$ cat config.mk
export PLATFORM = asap7
export DESIGN_NAME = shreg_frame_ctrl_flat
export DESIGN_NICKNAME = d
export VERILOG_FILES = /design/src/rtl/shreg_frame_ctrl_pkg.sv /design/src/rtl/shreg_frame_ctrl_if.sv /design/src/rtl/shreg_core.sv /design/src/rtl/shreg_frame_ctrl.sv /design/src/flat_wrapper.sv
export SDC_FILE = /design/constraint.sdc
export NUM_CORES = 1
export LEC_CHECK = 0
export ABC_CLOCK_PERIOD_IN_PS = 140
export BUFFER_PORTS_ARGS = -buffer_cell BUFx4_ASAP7_75t_R
export CORE_MARGIN = 3
export CORE_UTILIZATION = 45
export CORNER = BC
export CTS_BUF_LIST = BUFx4_ASAP7_75t_R BUFx8_ASAP7_75t_R BUFx16f_ASAP7_75t_R
export CTS_CLUSTER_SIZE = 40
export DETAILED_ROUTE_END_ITERATION = 12
export GPL_TIMING_DRIVEN = 0
export PLACE_DENSITY = 0.74
export SETUP_SLACK_MARGIN = 15.0
export SLEW_MARGIN = 0
export SYNTH_ARGS = -nofsm -noshare
export SYNTH_HDL_FRONTEND = slang
export SYNTH_SLANG_ARGS = --single-unit
$ cat constraint.sdc
# times in ps, capacitances in fF
create_clock -name clk -period 140 [get_ports clk]
set_input_delay 28 -clock clk [delete_from_list [all_inputs] [get_ports clk]]
set_output_delay 28 -clock clk [all_outputs]
set_load 10 [all_outputs]
$ cat src/rtl/shreg_frame_ctrl_pkg.sv
// Shared types for the parallel-load shift register frame controller.
package shreg_pkg;

  typedef enum logic [1:0] {
    IDLE  = 2'd0,
    SHIFT = 2'd1,
    PAR   = 2'd2
  } state_t;

  // Bit-counter width able to hold 0..w
  function automatic int unsigned cnt_w(input int unsigned w);
    return $clog2(w + 1);
  endfunction

endpackage

$ cat src/rtl/shreg_frame_ctrl_if.sv
// Word-side handshake and serial-side signals of the frame controller.
interface shreg_frame_ctrl_if #(
  parameter int unsigned W = 3
);
  logic [W-1:0] din;
  logic         din_valid;
  logic         din_ready;
  logic         sin;
  logic         abort;
  logic         sout;
  logic         sout_valid;
  logic         busy;
  logic         done;
  logic [W-1:0] rx_word;
  logic         rx_err;

  modport master (
    output din, din_valid, sin, abort,
    input  din_ready, sout, sout_valid, busy, done, rx_word, rx_err
  );

  modport slave (
    input  din, din_valid, sin, abort,
    output din_ready, sout, sout_valid, busy, done, rx_word, rx_err
  );
endinterface

$ cat src/rtl/shreg_core.sv
// W-bit shift register: parallel load (priority) or right shift, si -> MSB, so = LSB.
module shreg_core #(
  parameter int unsigned W = 3
) (
  input  logic         clk,
  input  logic         clrn,
  input  logic         load,
  input  logic         shift,
  input  logic [W-1:0] d,
  input  logic         si,
  output logic [W-1:0] q,
  output logic         so
);

  // Register contents: load wins over shift, otherwise hold
  always_ff @(posedge clk or negedge clrn) begin
    if (!clrn) begin
      q <= '0;
    end else if (load) begin
      q <= d;
    end else if (shift) begin
      q <= {si, q[W-1:1]};
    end
  end

  assign so = q[0];

endmodule

$ cat src/rtl/shreg_frame_ctrl.sv
// Frame controller: loads a word, shifts it out LSB-first on sout while
// capturing sin into rx_word; supports zero-gap back-to-back frames.
// Optional macro SHREG_CTRL_PARITY_EN adds a trailing even-parity bit (PAR).
module shreg_frame_ctrl
  import shreg_pkg::*;
#(
  parameter int unsigned W = 3
) (
  input  logic                 clk,
  input  logic                 clrn,
  shreg_frame_ctrl_if.slave    bus
);

  localparam int unsigned       CNT_W = cnt_w(W);
  localparam logic [CNT_W-1:0]  LAST  = CNT_W'(W - 1);

  state_t           state_q, state_d;
  logic [CNT_W-1:0] cnt_q, cnt_d;
  logic             load, shift, accept, rx_cap, done_d, ready_win;
  logic             done_q;
  logic [W-1:0]     rx_word_q;
  logic [W-1:0]     q;
  logic             so;

  shreg_core #(.W(W)) u_core (
    .clk   (clk),
    .clrn  (clrn),
    .load  (load),
    .shift (shift),
    .d     (bus.din),
    .si    (bus.sin),
    .q     (q),
    .so    (so)
  );

  // Window in which a new word may be taken; abort in a frame blocks it
  always_comb begin
`ifdef SHREG_CTRL_PARITY_EN
    ready_win = (state_q == IDLE) || (state_q == PAR);
`else
    ready_win = (state_q == IDLE) || ((state_q == SHIFT) && (cnt_q == LAST));
`endif
  end

  assign bus.din_ready = ready_win & ~(bus.abort & (state_q != IDLE));
  assign accept        = bus.din_valid & bus.din_ready;

  // Next state, counter and datapath controls
  always_comb begin
    state_d = state_q;
    cnt_d   = cnt_q;
    load    = 1'b0;
    shift   = 1'b0;
    rx_cap  = 1'b0;
    done_d  = 1'b0;
    case (state_q)
      IDLE: begin
        if (accept) begin
          load    = 1'b1;
          cnt_d   = '0;
          state_d = SHIFT;
        end
      end
      SHIFT: begin
        if (bus.abort) begin
          state_d = IDLE;
          cnt_d   = '0;
        end else begin
          shift = 1'b1;
          cnt_d = cnt_q + 1'b1;
          if (cnt_q == LAST) begin
`ifdef SHREG_CTRL_PARITY_EN
            state_d = PAR;
            cnt_d   = '0;
`else
            // Last data bit: capture and, if a word is waiting, reload
            // instead of shifting so the next frame starts without a gap.
            rx_cap = 1'b1;
            done_d = 1'b1;
            cnt_d  = '0;
            if (accept) begin
              load    = 1'b1;
              shift   = 1'b0;
              state_d = SHIFT;
            end else begin
              state_d = IDLE;
            end
`endif
          end
        end
      end
`ifdef SHREG_CTRL_PARITY_EN
      PAR: begin
        cnt_d = '0;
        if (bus.abort) begin
          state_d = IDLE;
        end else begin
          rx_cap = 1'b1;
          done_d = 1'b1;
          if (accept) begin
            load    = 1'b1;
            state_d = SHIFT;
          end else begin
            state_d = IDLE;
          end
        end
      end
`endif
      default: begin
        state_d = IDLE;
        cnt_d   = '0;
      end
    endcase
  end

  // State, counter and done pulse registers
  always_ff @(posedge clk or negedge clrn) begin
    if (!clrn) begin
      state_q <= IDLE;
      cnt_q   <= '0;
      done_q  <= 1'b0;
    end else begin
      state_q <= state_d;
      cnt_q   <= cnt_d;
      done_q  <= done_d;
    end
  end

`ifdef SHREG_CTRL_PARITY_EN
  logic tx_par_q;
  logic rx_err_q;

  // Parity of the outgoing word latched at load; the register holds the
  // full received word during PAR, so capture reads it directly.
  always_ff @(posedge clk or negedge clrn) begin
    if (!clrn) begin
      tx_par_q  <= 1'b0;
      rx_word_q <= '0;
      rx_err_q  <= 1'b0;
    end else begin
      if (load) begin
        tx_par_q <= ^bus.din;
      end
      if (rx_cap) begin
        rx_word_q <= q;
        rx_err_q  <= (^q) ^ bus.sin;
      end
    end
  end

  assign bus.sout   = (state_q == PAR) ? tx_par_q : so;
  assign bus.rx_err = rx_err_q;
`else
  logic unused_q0;
  assign unused_q0 = q[0];

  // Receive word: the bit arriving on the last edge plus the shifted-in rest
  always_ff @(posedge clk or negedge clrn) begin
    if (!clrn) begin
      rx_word_q <= '0;
    end else if (rx_cap) begin
      rx_word_q <= {bus.sin, q[W-1:1]};
    end
  end

  assign bus.sout   = so;
  assign bus.rx_err = 1'b0;
`endif

  assign bus.sout_valid = (state_q != IDLE);
  assign bus.busy       = (state_q != IDLE);
  assign bus.done       = done_q;
  assign bus.rx_word    = rx_word_q;

endmodule

$ cat src/flat_wrapper.sv
// flat-port wrapper written by rule: the top's interface ports become plain ports
module shreg_frame_ctrl_flat import shreg_pkg::*;
#(
  parameter int unsigned W = 3
)
  (clk, clrn, bus_din, bus_din_valid, bus_sin, bus_abort, bus_din_ready, bus_sout, bus_sout_valid, bus_busy, bus_done, bus_rx_word, bus_rx_err);
  shreg_frame_ctrl_if #(.W(W)) bus_i ();
  input  logic clk;
  input  logic clrn;
  input wire logic [$bits(bus_i.din)-1:0] bus_din;
  input wire logic [$bits(bus_i.din_valid)-1:0] bus_din_valid;
  input wire logic [$bits(bus_i.sin)-1:0] bus_sin;
  input wire logic [$bits(bus_i.abort)-1:0] bus_abort;
  output wire logic [$bits(bus_i.din_ready)-1:0] bus_din_ready;
  output wire logic [$bits(bus_i.sout)-1:0] bus_sout;
  output wire logic [$bits(bus_i.sout_valid)-1:0] bus_sout_valid;
  output wire logic [$bits(bus_i.busy)-1:0] bus_busy;
  output wire logic [$bits(bus_i.done)-1:0] bus_done;
  output wire logic [$bits(bus_i.rx_word)-1:0] bus_rx_word;
  output wire logic [$bits(bus_i.rx_err)-1:0] bus_rx_err;
  assign bus_i.din = bus_din;
  assign bus_i.din_valid = bus_din_valid;
  assign bus_i.sin = bus_sin;
  assign bus_i.abort = bus_abort;
  assign bus_din_ready = bus_i.din_ready;
  assign bus_sout = bus_i.sout;
  assign bus_sout_valid = bus_i.sout_valid;
  assign bus_busy = bus_i.busy;
  assign bus_done = bus_i.done;
  assign bus_rx_word = bus_i.rx_word;
  assign bus_rx_err = bus_i.rx_err;
  shreg_frame_ctrl #(.W(W)) u_core (.clk(clk), .clrn(clrn), .bus(bus_i));
endmodule
==> metrics, run 1 <==
share of cells above drive strength 1 54.26%; Overflow after GRT 0; DRT iter0 DRCs 2; failing checks setup timing; routed wl M3 82 microns; post-synthesis sequential area ratio 51.08%; Reg clk slew, reported paths 10 ps; fillers 69; I/O pin cnt 17; Root Driver BUFx4; routability-driven placement congestion ratio 0.4893; Via density 5.049; WL M2 52 microns; total track usage 2.392%; slew of the pin with the lowest slew margin 32.52 ps; DR pass1 iterations 2; Slew Viols, Final 0; M4 WL 33 microns; Layout Cells excl Fill 122; Setup CP Type reg -> out; Worst Path Max Fanout 2; Num CTS Buffers 3; fin crit period 161.2 ps; Placeable Area 15.10 sq um; Synth Warn # 1; synth top area cells DFFASRHQNx1, OA21x2, INVx1; final hold viol count 0; critical path startpoint category register; WL/cell 1.508 microns; starting density of the core 49.13%; Worst EP required 112 ps; relative slew slack 89.84%; vias in the first global route 600; status finished with violations; input/output buffers 15; htree depth 1; cell accounting for the most synthesized area DFFASRHQNx1; Yosys cell types 18; Final #Nets 104; maxcap violations 0; DR DRC count 0; Clock Path Buffers 2; Seq cells post-synth 10; die area 101.2 sq um; Avg Cell Area, Syn 0.1427 sq um; fin crit share 115.1%; endpoints failing setup 10; first-pass GRT wire length 289 microns; pin count of the biggest net entering global routing 11; PwrDens 53080 nW/um^2; fin area 12.31 sq um; Hold Path Class in -> async; fmax 6205 MHz; leak pwr 6.634 nW; Synth top area share 51.08%; Routed WL 184 microns; cell area after placement 10.18 sq um; Mapped Area 7.421 sq um; Clock Latency Late Sink 35 ps; RSZ-0062 raised after global routing yes; Row Count 14; diode count 0; placed insts 104; peak supply drop 0.01323 V; die height 10.06 microns; final worst slack -21.17 ps; Detail Route Antenna Nets 0; CP endpoint kind primary output; Max Clock Skew 0.8282 ps; synthesized instance count 52; Sink Count 10; HPWL after detailed placement 134.8 microns; CTS tree done; DR vias 616; Crit path arrival time 133 ps; area grow syn2layout 65.82%; Die Wd 10.06 microns
==> routing by layer <==
layer | global-route usage, % | part of all wire (%) | vias up
M3 | 4.260 | 45 | 44
M6 | 0 | 0 | 0
M2 | 3.654 | 28 | 321
M4 | 2.322 | 18 | 12
M1 | - | - | 239
M5 | 1.735 | 8.7 | 0
M7 | 0 | 0 | -
==> stage by stage <==
step | setup slack [ps] | total power [mW] | utilization, % | hold WS (ps) | TNS, ps
2_1_floorplan | -17.90 | 0.3842 | - | 11.10 | -70.84
3_3_place_gp | -16.30 | 0.4582 | 67.37 | 36.05 | -58.61
3_5_place_dp | -17.29 | 0.4602 | 67.37 | 35.95 | -61.79
4_1_cts | -19.71 | 0.6310 | 79.54 | 2.876 | -102.3
5_1_grt | -23.73 | 0.6741 | 81.47 | 3.328 | -152.3
6_report | -21.17 | 0.6532 | 81.47 | 2.572 | -125.9
==> kinds of logic after synthesis <==
| family | after synthesis | share of synthesized area (%) |
|---|---|---|
| AO/OA/AOI/OAI | 15 | 22.99 |
| buffers and inverters | 13 | 9.823 |
| AND/OR/NAND/NOR | 12 | 14.93 |
| flip-flops | 10 | 51.08 |
| other | 2 | 1.179 |
==> where the power goes <==
group / switching, mW / internal (mW) / total [mW]
registers: 0.0257 / 0.144 / 0.170
logic: 0.198 / 0.200 / 0.398
clock network: 0.0345 / 0.0511 / 0.0856
==> layout by cell type (no fill, tap or decap) <==
cell,Yosys,layout
BUFx3,0,13
BUFx6f,1,11
BUFx4,0,10
DFFASRHQNx1,10,10
TIEHIx1,1,10
INVx1,10,6
OA21x2,6,6
INVx2,0,4
NAND2x1,4,4
AND3x1,3,3
AO21x1,3,3
NOR2x1,2,2
AND2x2,2,2
AO32x1,2,2
BUFx2,2,2
AO31x2,1,1
NOR2x2,1,1
AOI21x1,1,1
AO21x2,1,1
AO221x1,1,1
TIELOx1,1,1
==> cell usage after synthesis, drive strengths merged <==
library cell,n
NOR2,3
INV,10
TIELO,1
BUF,3
TIEHI,1
AO221,1
AO21,4
AOI21,1
AO31,1
AO32,2
OA21,6
DFFASRHQN,10
AND3,3
AND2,2
NAND2,4
==> sequential cells by signal, summed over array words and instances (netlist names) <==
signal	cells
u_core.bus.rx_word	3
u_core.state_q	1
u_core.bus.done	1
u_core.u_core.q	3
u_core.cnt_q	2
==> what timing repair did <==
item | in CTS | in global routing
endpoints found under the setup margin | 16 | 18
hold buffers | 1 | 0
resized for setup | 20 | 2
pin swaps | 3 | 0
endpoints found under the hold margin | 10 | 0
setup buffers | 11 | 3
==> area by class of cell <==
| type | instances | area (sq um) | share of cell area, % |
|---|---|---|---|
| well taps | 28 | 0.8165 | 6.635 |
| multi-input cells | 27 | 2.814 | 22.87 |
| repair buffers | 30 | 3.295 | 26.78 |
| tie cells | 11 | 0.4811 | 3.910 |
| inverters | 10 | 0.4957 | 4.028 |
| flip-flops and latches | 10 | 3.791 | 30.81 |
| plain buffers | 3 | 0.3062 | 2.488 |
| clock buffers | 3 | 0.3062 | 2.488 |
==> worst max-delay path: stages, from the launching register on <==
cell         delay [ps]
DFFASRHQNx1          43
BUFx3                16
AO31x2               20
BUFx6f               17
==> worst paths after layout <==
kind	start	slack [ps]	to	cells after the start
max	u_core.state_q[0]	-21	bus_din_ready	3
min	clrn	3	u_core.u_core.q[0]	2
max reg2reg	u_core.state_q[0]	-17	u_core.u_core.q[2]	6
min reg2reg	u_core.bus.rx_word[1]	51	u_core.bus.rx_word[1]	2
max in group asynchronous	clrn	125	u_core.bus.rx_word[1]	2
min in group clk	bus_din[2]	12	u_core.u_core.q[2]	2
Note: power is estimated with default switching activity, not from simulation.
==> run 2, diff against run 1 <==
CORE_MARGIN = not set   (was 3)
SYNTH_HIERARCHICAL = 1   (was not set)
SYNTH_MINIMUM_KEEP_SIZE = 0   (was not set)
==> run 2 against run 1 <==
Net effect: the run still ends with setup timing unresolved; via count grew 3.6%; sequential share of layout area shrank 1.5 points; total power grew 3.3%; combinational power shrank 2%; worst setup slack lost 1.1 ps; wire length shrank 15%.
==> metrics, run 2 <==
final worst slack -22.31 ps (-1.135 ps); total track usage 5.915% (+3.5 points); Reg clk slew, reported paths 11 ps (about the same); Setup CP Type reg -> out; endpoints failing setup 10 (unchanged); reg-to-reg endpoint u_core/u_core/q[0]; hold_ws 2.045 ps (-0.5265 ps); Hold Path Class in -> async; delay-heaviest family, CP buffers and inverters; fin crit period 162.3 ps (+1.135 ps); Final Util 77.81% (-3.7 points); status finished with violations; slew of the pin with the lowest slew margin 35.57 ps (+3.046 ps); CP endpoint kind primary output; I/O pin cnt 17 (unchanged); most frequent cells in the layout BUFx4, BUFx3, DFFASRHQNx1, TIEHIx1, BUFx6f; DR pass1 iterations 4 (+2); fillers 68 (-1.4%); critical path startpoint category register; Max Clock Skew 0.9107 ps (+0.08250 ps); CTS tree done; DRT iter0 DRCs 14 (+12); final hold viol count 0 (unchanged); share of cells above drive strength 1 61.62% (+7.4 points); slowest CP cell DFFASRHQNx1; peak supply drop 0.01336 V (+0.98%); worst-path cell chain INVx1 -> BUFx2 -> BUFx4; area grow syn2layout 67.67%; htree depth 1 (unchanged); highest cell delay on the worst timing path 43 ps (about the same); diode count 0 (unchanged); Final #Nets 108 (+3.8%); Clock Path Buffers 2 (unchanged); failing checks setup timing; Row Count 15 (+1); Synth Warn # 34 (+33); Worst Path Max Fanout 3 (+1); HPWL after detailed placement 110.7 microns (-18%); Worst EP required 112 ps (about the same); Sink Count 10 (unchanged); Num CTS Buffers 3 (unchanged); die area 37.70 sq um (-63%); leak pwr 7.231 nW (+9.0%); R2R Path Start u_core/state_q[0]; Detail Route Antenna Nets 0 (unchanged); fin area 12.93 sq um (+5.1%); Via density 4.946 (-2.0%); Slew Viols, Final 0 (unchanged); DP Worst Slack -23.73 ps (-6.442 ps); RSZ-0062 raised after global routing yes; Placeable Area 16.62 sq um (+10%); cell area after placement 10.66 sq um (+4.7%); Bufs and invs on worst path 3 (+1); fmax 6161 MHz (-0.70%); routability-driven placement congestion ratio 0.4750 (-2.9%); input/output buffers 15 (unchanged); cell count of the worst reg-to-reg path 7 (+1); pin count of the biggest net entering global routing 11 (unchanged); Routed WL 157 microns (-15%); DR DRC count 0 (unchanged); most common cell after layout, fill and taps aside BUFx4; starting density of the core 46.41% (-2.7 points); WL/cell 1.217 microns (-19%); Clock Latency Late Sink 35 ps (about the same); FF-to-FF setup slack -17 ps (about the same); Die Wd 6.140 microns (-39%); maxcap violations 0 (unchanged); Mapped Area 7.713 sq um (+3.9%); relative slew slack 88.89% (-0.95 points); Avg Cell Area, Syn 0.1353 sq um (-5.2%); fin crit share 115.9% (+0.81 points); vias in the first global route 635 (+5.8%); Crit path arrival time 134 ps (about the same); DR vias 638 (+3.6%); PwrDens 52190 nW/um^2 (-1.7%); first-pass GRT wire length 265 microns (-8.3%); Root Driver BUFx4; Overflow after GRT 0 (unchanged); synthesized instance count 57 (+9.6%); die height 6.140 microns (-39%)
## run 2: routing by layer
layer,GRT usage [%],routed length (microns),share of wire (%)
M7,0,0,0
M6,0,0,0
M5,4.126,13,8.3
M4,3.310,20,13
M3,11.06,76,48
M2,10.97,47,30
## run 2: final cells by class
class | instances | area [sq um] | share of cell area, %
clock buffers | 4 | 0.4811 | 3.720
flip-flops and latches | 10 | 3.791 | 29.31
well taps | 30 | 0.8748 | 6.764
plain buffers | 2 | 0.1458 | 1.127
repair buffers | 30 | 3.237 | 25.03
inverters | 14 | 0.7290 | 5.637
tie cells | 11 | 0.4811 | 3.720
multi-input cells | 28 | 3.193 | 24.69
## run 2: stage by stage
step,power (mW),setup TNS (ps),cells
after floorplan,0.3863,-97.44,65
after global placement,0.4522,-63.49,110
after detailed placement,0.4553,-71.01,110
after CTS,0.6548,-116.5,126
after global routing,0.6929,-166.4,129
final,0.6749,-123.4,129
## run 2: worst max path at each step
stage                                  from                 end  slack [ps]  depth (start not counted)
after floorplan             u_core/cnt_q[1]  u_core/u_core/q[1]         -28                          6
after global placement      u_core/cnt_q[0]  u_core/u_core/q[0]         -22                          6
after detailed placement    u_core/cnt_q[0]  u_core/u_core/q[0]         -24                          6
after CTS                 u_core/state_q[0]      bus_sout_valid         -22                          3
after global routing      u_core/state_q[0]      bus_sout_valid         -27                          3
final                     u_core/state_q[0]      bus_sout_valid         -22                          3
## run 2: where the power goes
group,internal (mW),switching [mW]
combinational,0.194,0.195
clock,0.0828,0.0389
sequential,0.140,0.0247
total,0.417,0.258
## run 2: timing repair
| action | CTS | global route |
|---|---|---|
| cloned | 0 | 0 |
| gates resized for setup | 16 | 1 |
| setup buffers | 11 | 3 |
| endpoints found under the setup margin | 15 | 17 |
| pin swaps | 9 | 5 |
| hold buffers | 1 | 0 |
| hold endpoints to repair | 10 | 0 |
==> run 3, diff against run 2 <==
CORE_UTILIZATION = 40   (was 45)
PLACE_DENSITY = 0.67   (was 0.74)
SETUP_SLACK_MARGIN = 5.0   (was 15.0)
SKIP_LAST_GASP = 1   (was not set)
==> run 3 against run 2 <==
Net effect: the run still ends with setup timing unresolved; global-route usage shrank 1.3 points; sequential share of layout area increased by 1.1 points; via count shrank 5.0%; non-clock buffer count down 5; total power decreased by 5.6%; combinational power fell by 10%; clock skew barely moved; critical path depth did not move; final area shrank 3.6%; critical endpoint is now bus_din_ready; largest power group unchanged.
==> metrics, run 3 (synthesized netlist as in run 2, its figures left out) <==
Reg clk slew, reported paths 11 ps (about the same); relative slew slack 86.44% (-2.4 points); vias in the first global route 581 (-8.5%); DR pass1 iterations 2 (-2); Final Util 71.25% (-6.6 points); fillers 91 (+34%); WL/cell 1.169 microns (-3.9%); slowest CP cell DFFASRHQNx1; Worst EP required 112 ps (about the same); routed wl M3 67 microns (-12%); cell count of the worst reg-to-reg path 6 (-1); Setup CP Type reg -> out; Sw Share 38.80% (+0.56 points); Placeable Area 17.50 sq um (+5.3%); final worst slack -23.52 ps (-1.213 ps); fmax 6116 MHz (-0.74%); Int Power 0.3898 mW (-6.5%); Slew Viols, Final 0 (unchanged); most frequent cells in the layout BUFx4, DFFASRHQNx1, TIEHIx1; P_sw 0.2471 mW (-4.3%); most common cell after layout, fill and taps aside BUFx4; first-pass GRT wire length 237 microns (-11%); RSZ-0062 raised after global routing yes; WL M2 61 microns (+30%); HPWL after detailed placement 104.6 microns (-5.5%); total track usage 4.640% (-1.3 points); Overflow after GRT 0 (unchanged); CP endpoint kind primary output; DP Worst Slack -23.59 ps (+0.1370 ps); maxcap violations 0 (unchanged); cell depth of the worst setup path 3 (unchanged); PwrDens 51090 nW/um^2 (-2.1%); Final #Nets 103 (-4.6%); fin area 12.47 sq um (-3.6%); cell area after placement 10.66 sq um (unchanged); Routed WL 145 microns (-7.6%); slew of the pin with the lowest slew margin 43.40 ps (+7.834 ps); fin crit period 163.5 ps (+1.213 ps); delay-heaviest family, CP flip-flops; worst-path cell chain INVx2 -> AO31x2 -> BUFx6f; DR DRC count 0 (unchanged); final hold viol count 0 (unchanged); Max Clock Skew 0.8701 ps (-0.04054 ps); highest cell delay on the worst timing path 46 ps (+3 ps); I/O pin cnt 17 (unchanged); leak pwr 6.868 nW (-5.0%); input/output buffers 15 (unchanged); Root Driver BUFx4; status finished with violations; area grow syn2layout 61.62%; CTS tree done; Bufs and invs on worst path 2 (-1); Crit path arrival time 136 ps (about the same); Worst Path Max Fanout 6 (+3); DRT iter0 DRCs 8 (-6); Detail Route Antenna Nets 0 (unchanged); share of cells above drive strength 1 58.51% (-3.1 points); Via density 4.887 (-1.2%); routability-driven placement congestion ratio 0.4692 (-1.2%); starting density of the core 44.08% (-2.3 points); Sequential Power Share 26.1% (+1.7 points); Sink Count 10 (unchanged); Row Count 15 (unchanged); M4 WL 7 microns (-65%); critical path startpoint category register; total power 0.6369 mW (-5.6%); clock network power share 19.1% (+1.1 points); failing checks setup timing; Num CTS Buffers 3 (unchanged); peak supply drop 0.01338 V (+0.13%); Clock Path Buffers 2 (unchanged); die height 6.391 microns (+4.1%); endpoints failing setup 9 (-1); Hold Path Class in -> async; diode count 0 (unchanged); fin crit share 116.8% (+0.87 points); die area 40.84 sq um (+8.3%); pin count of the biggest net entering global routing 11 (unchanged); Die Wd 6.391 microns (+4.1%); DR vias 606 (-5.0%); Clock Latency Late Sink 35 ps (about the same); Comb power frac 54.8% (-2.8 points); htree depth 1 (unchanged)
[run 3: final timing paths]
check / end / slack, ps / start
hold / removal: u_core/u_core/q[2] / 3 / clrn
max in group asynchronous: u_core/bus.rx_word[0] / 126 / clrn
setup reg to reg: u_core/u_core/q[0] / -19 / u_core/cnt_q[0]
hold reg to reg: u_core/bus.rx_word[1] / 53 / u_core/bus.rx_word[1]
setup / recovery: bus_din_ready / -24 / u_core/cnt_q[1]
min in group clk: u_core/state_q[0] / 5 / bus_abort
[run 3: power groups by stage]
stage / registers (mW) / logic [mW] / clock network (mW)
3_3_place_gp: 0.172 / 0.281 / 0
6_report: 0.166 / 0.349 / 0.122
2_1_floorplan: 0.169 / 0.217 / 0
4_1_cts: 0.166 / 0.330 / 0.123
5_1_grt: 0.169 / 0.358 / 0.126
3_5_place_dp: 0.172 / 0.282 / 0
[run 3: cell type report]
class	instances	area, sq um	share of cell area, %
tap	30	0.8748	7.018
timing repair buffer	25	2.785	22.34
inverter	14	0.7144	5.731
tie	11	0.4811	3.860
buffer	2	0.1458	1.170
sequential	10	3.791	30.41
multi-input combinational	28	3.193	25.61
clock buffer	4	0.4811	3.860
[run 3: timing repair]
item,4_1_cts,5_1_grt
setup buffers,8,1
hold buffers,1,0
endpoints found under the hold margin,10,0
pin swaps,6,5
resized for setup,11,6
endpoints found under the setup margin,13,15
[run 3: routing by layer]
layer,vias up,share of wire (%),GRT usage [%]
M2,322,42,9.581
M7,-,0,0
M3,28,46,8.468
M4,11,4.8,2.143
M1,245,-,-
M5,0,5.5,2.815
M6,0,0,0
[run 3: through the flow]
stage               TNS [ps]  std cells  hold WS (ps)
detailed placement    -72.69        110         36.89
finish                -138.5        124         2.758
CTS                   -132.7        123         2.462
floorplan             -97.50         65         11.10
global route          -173.1        124         2.255
global placement      -69.45        110         36.77
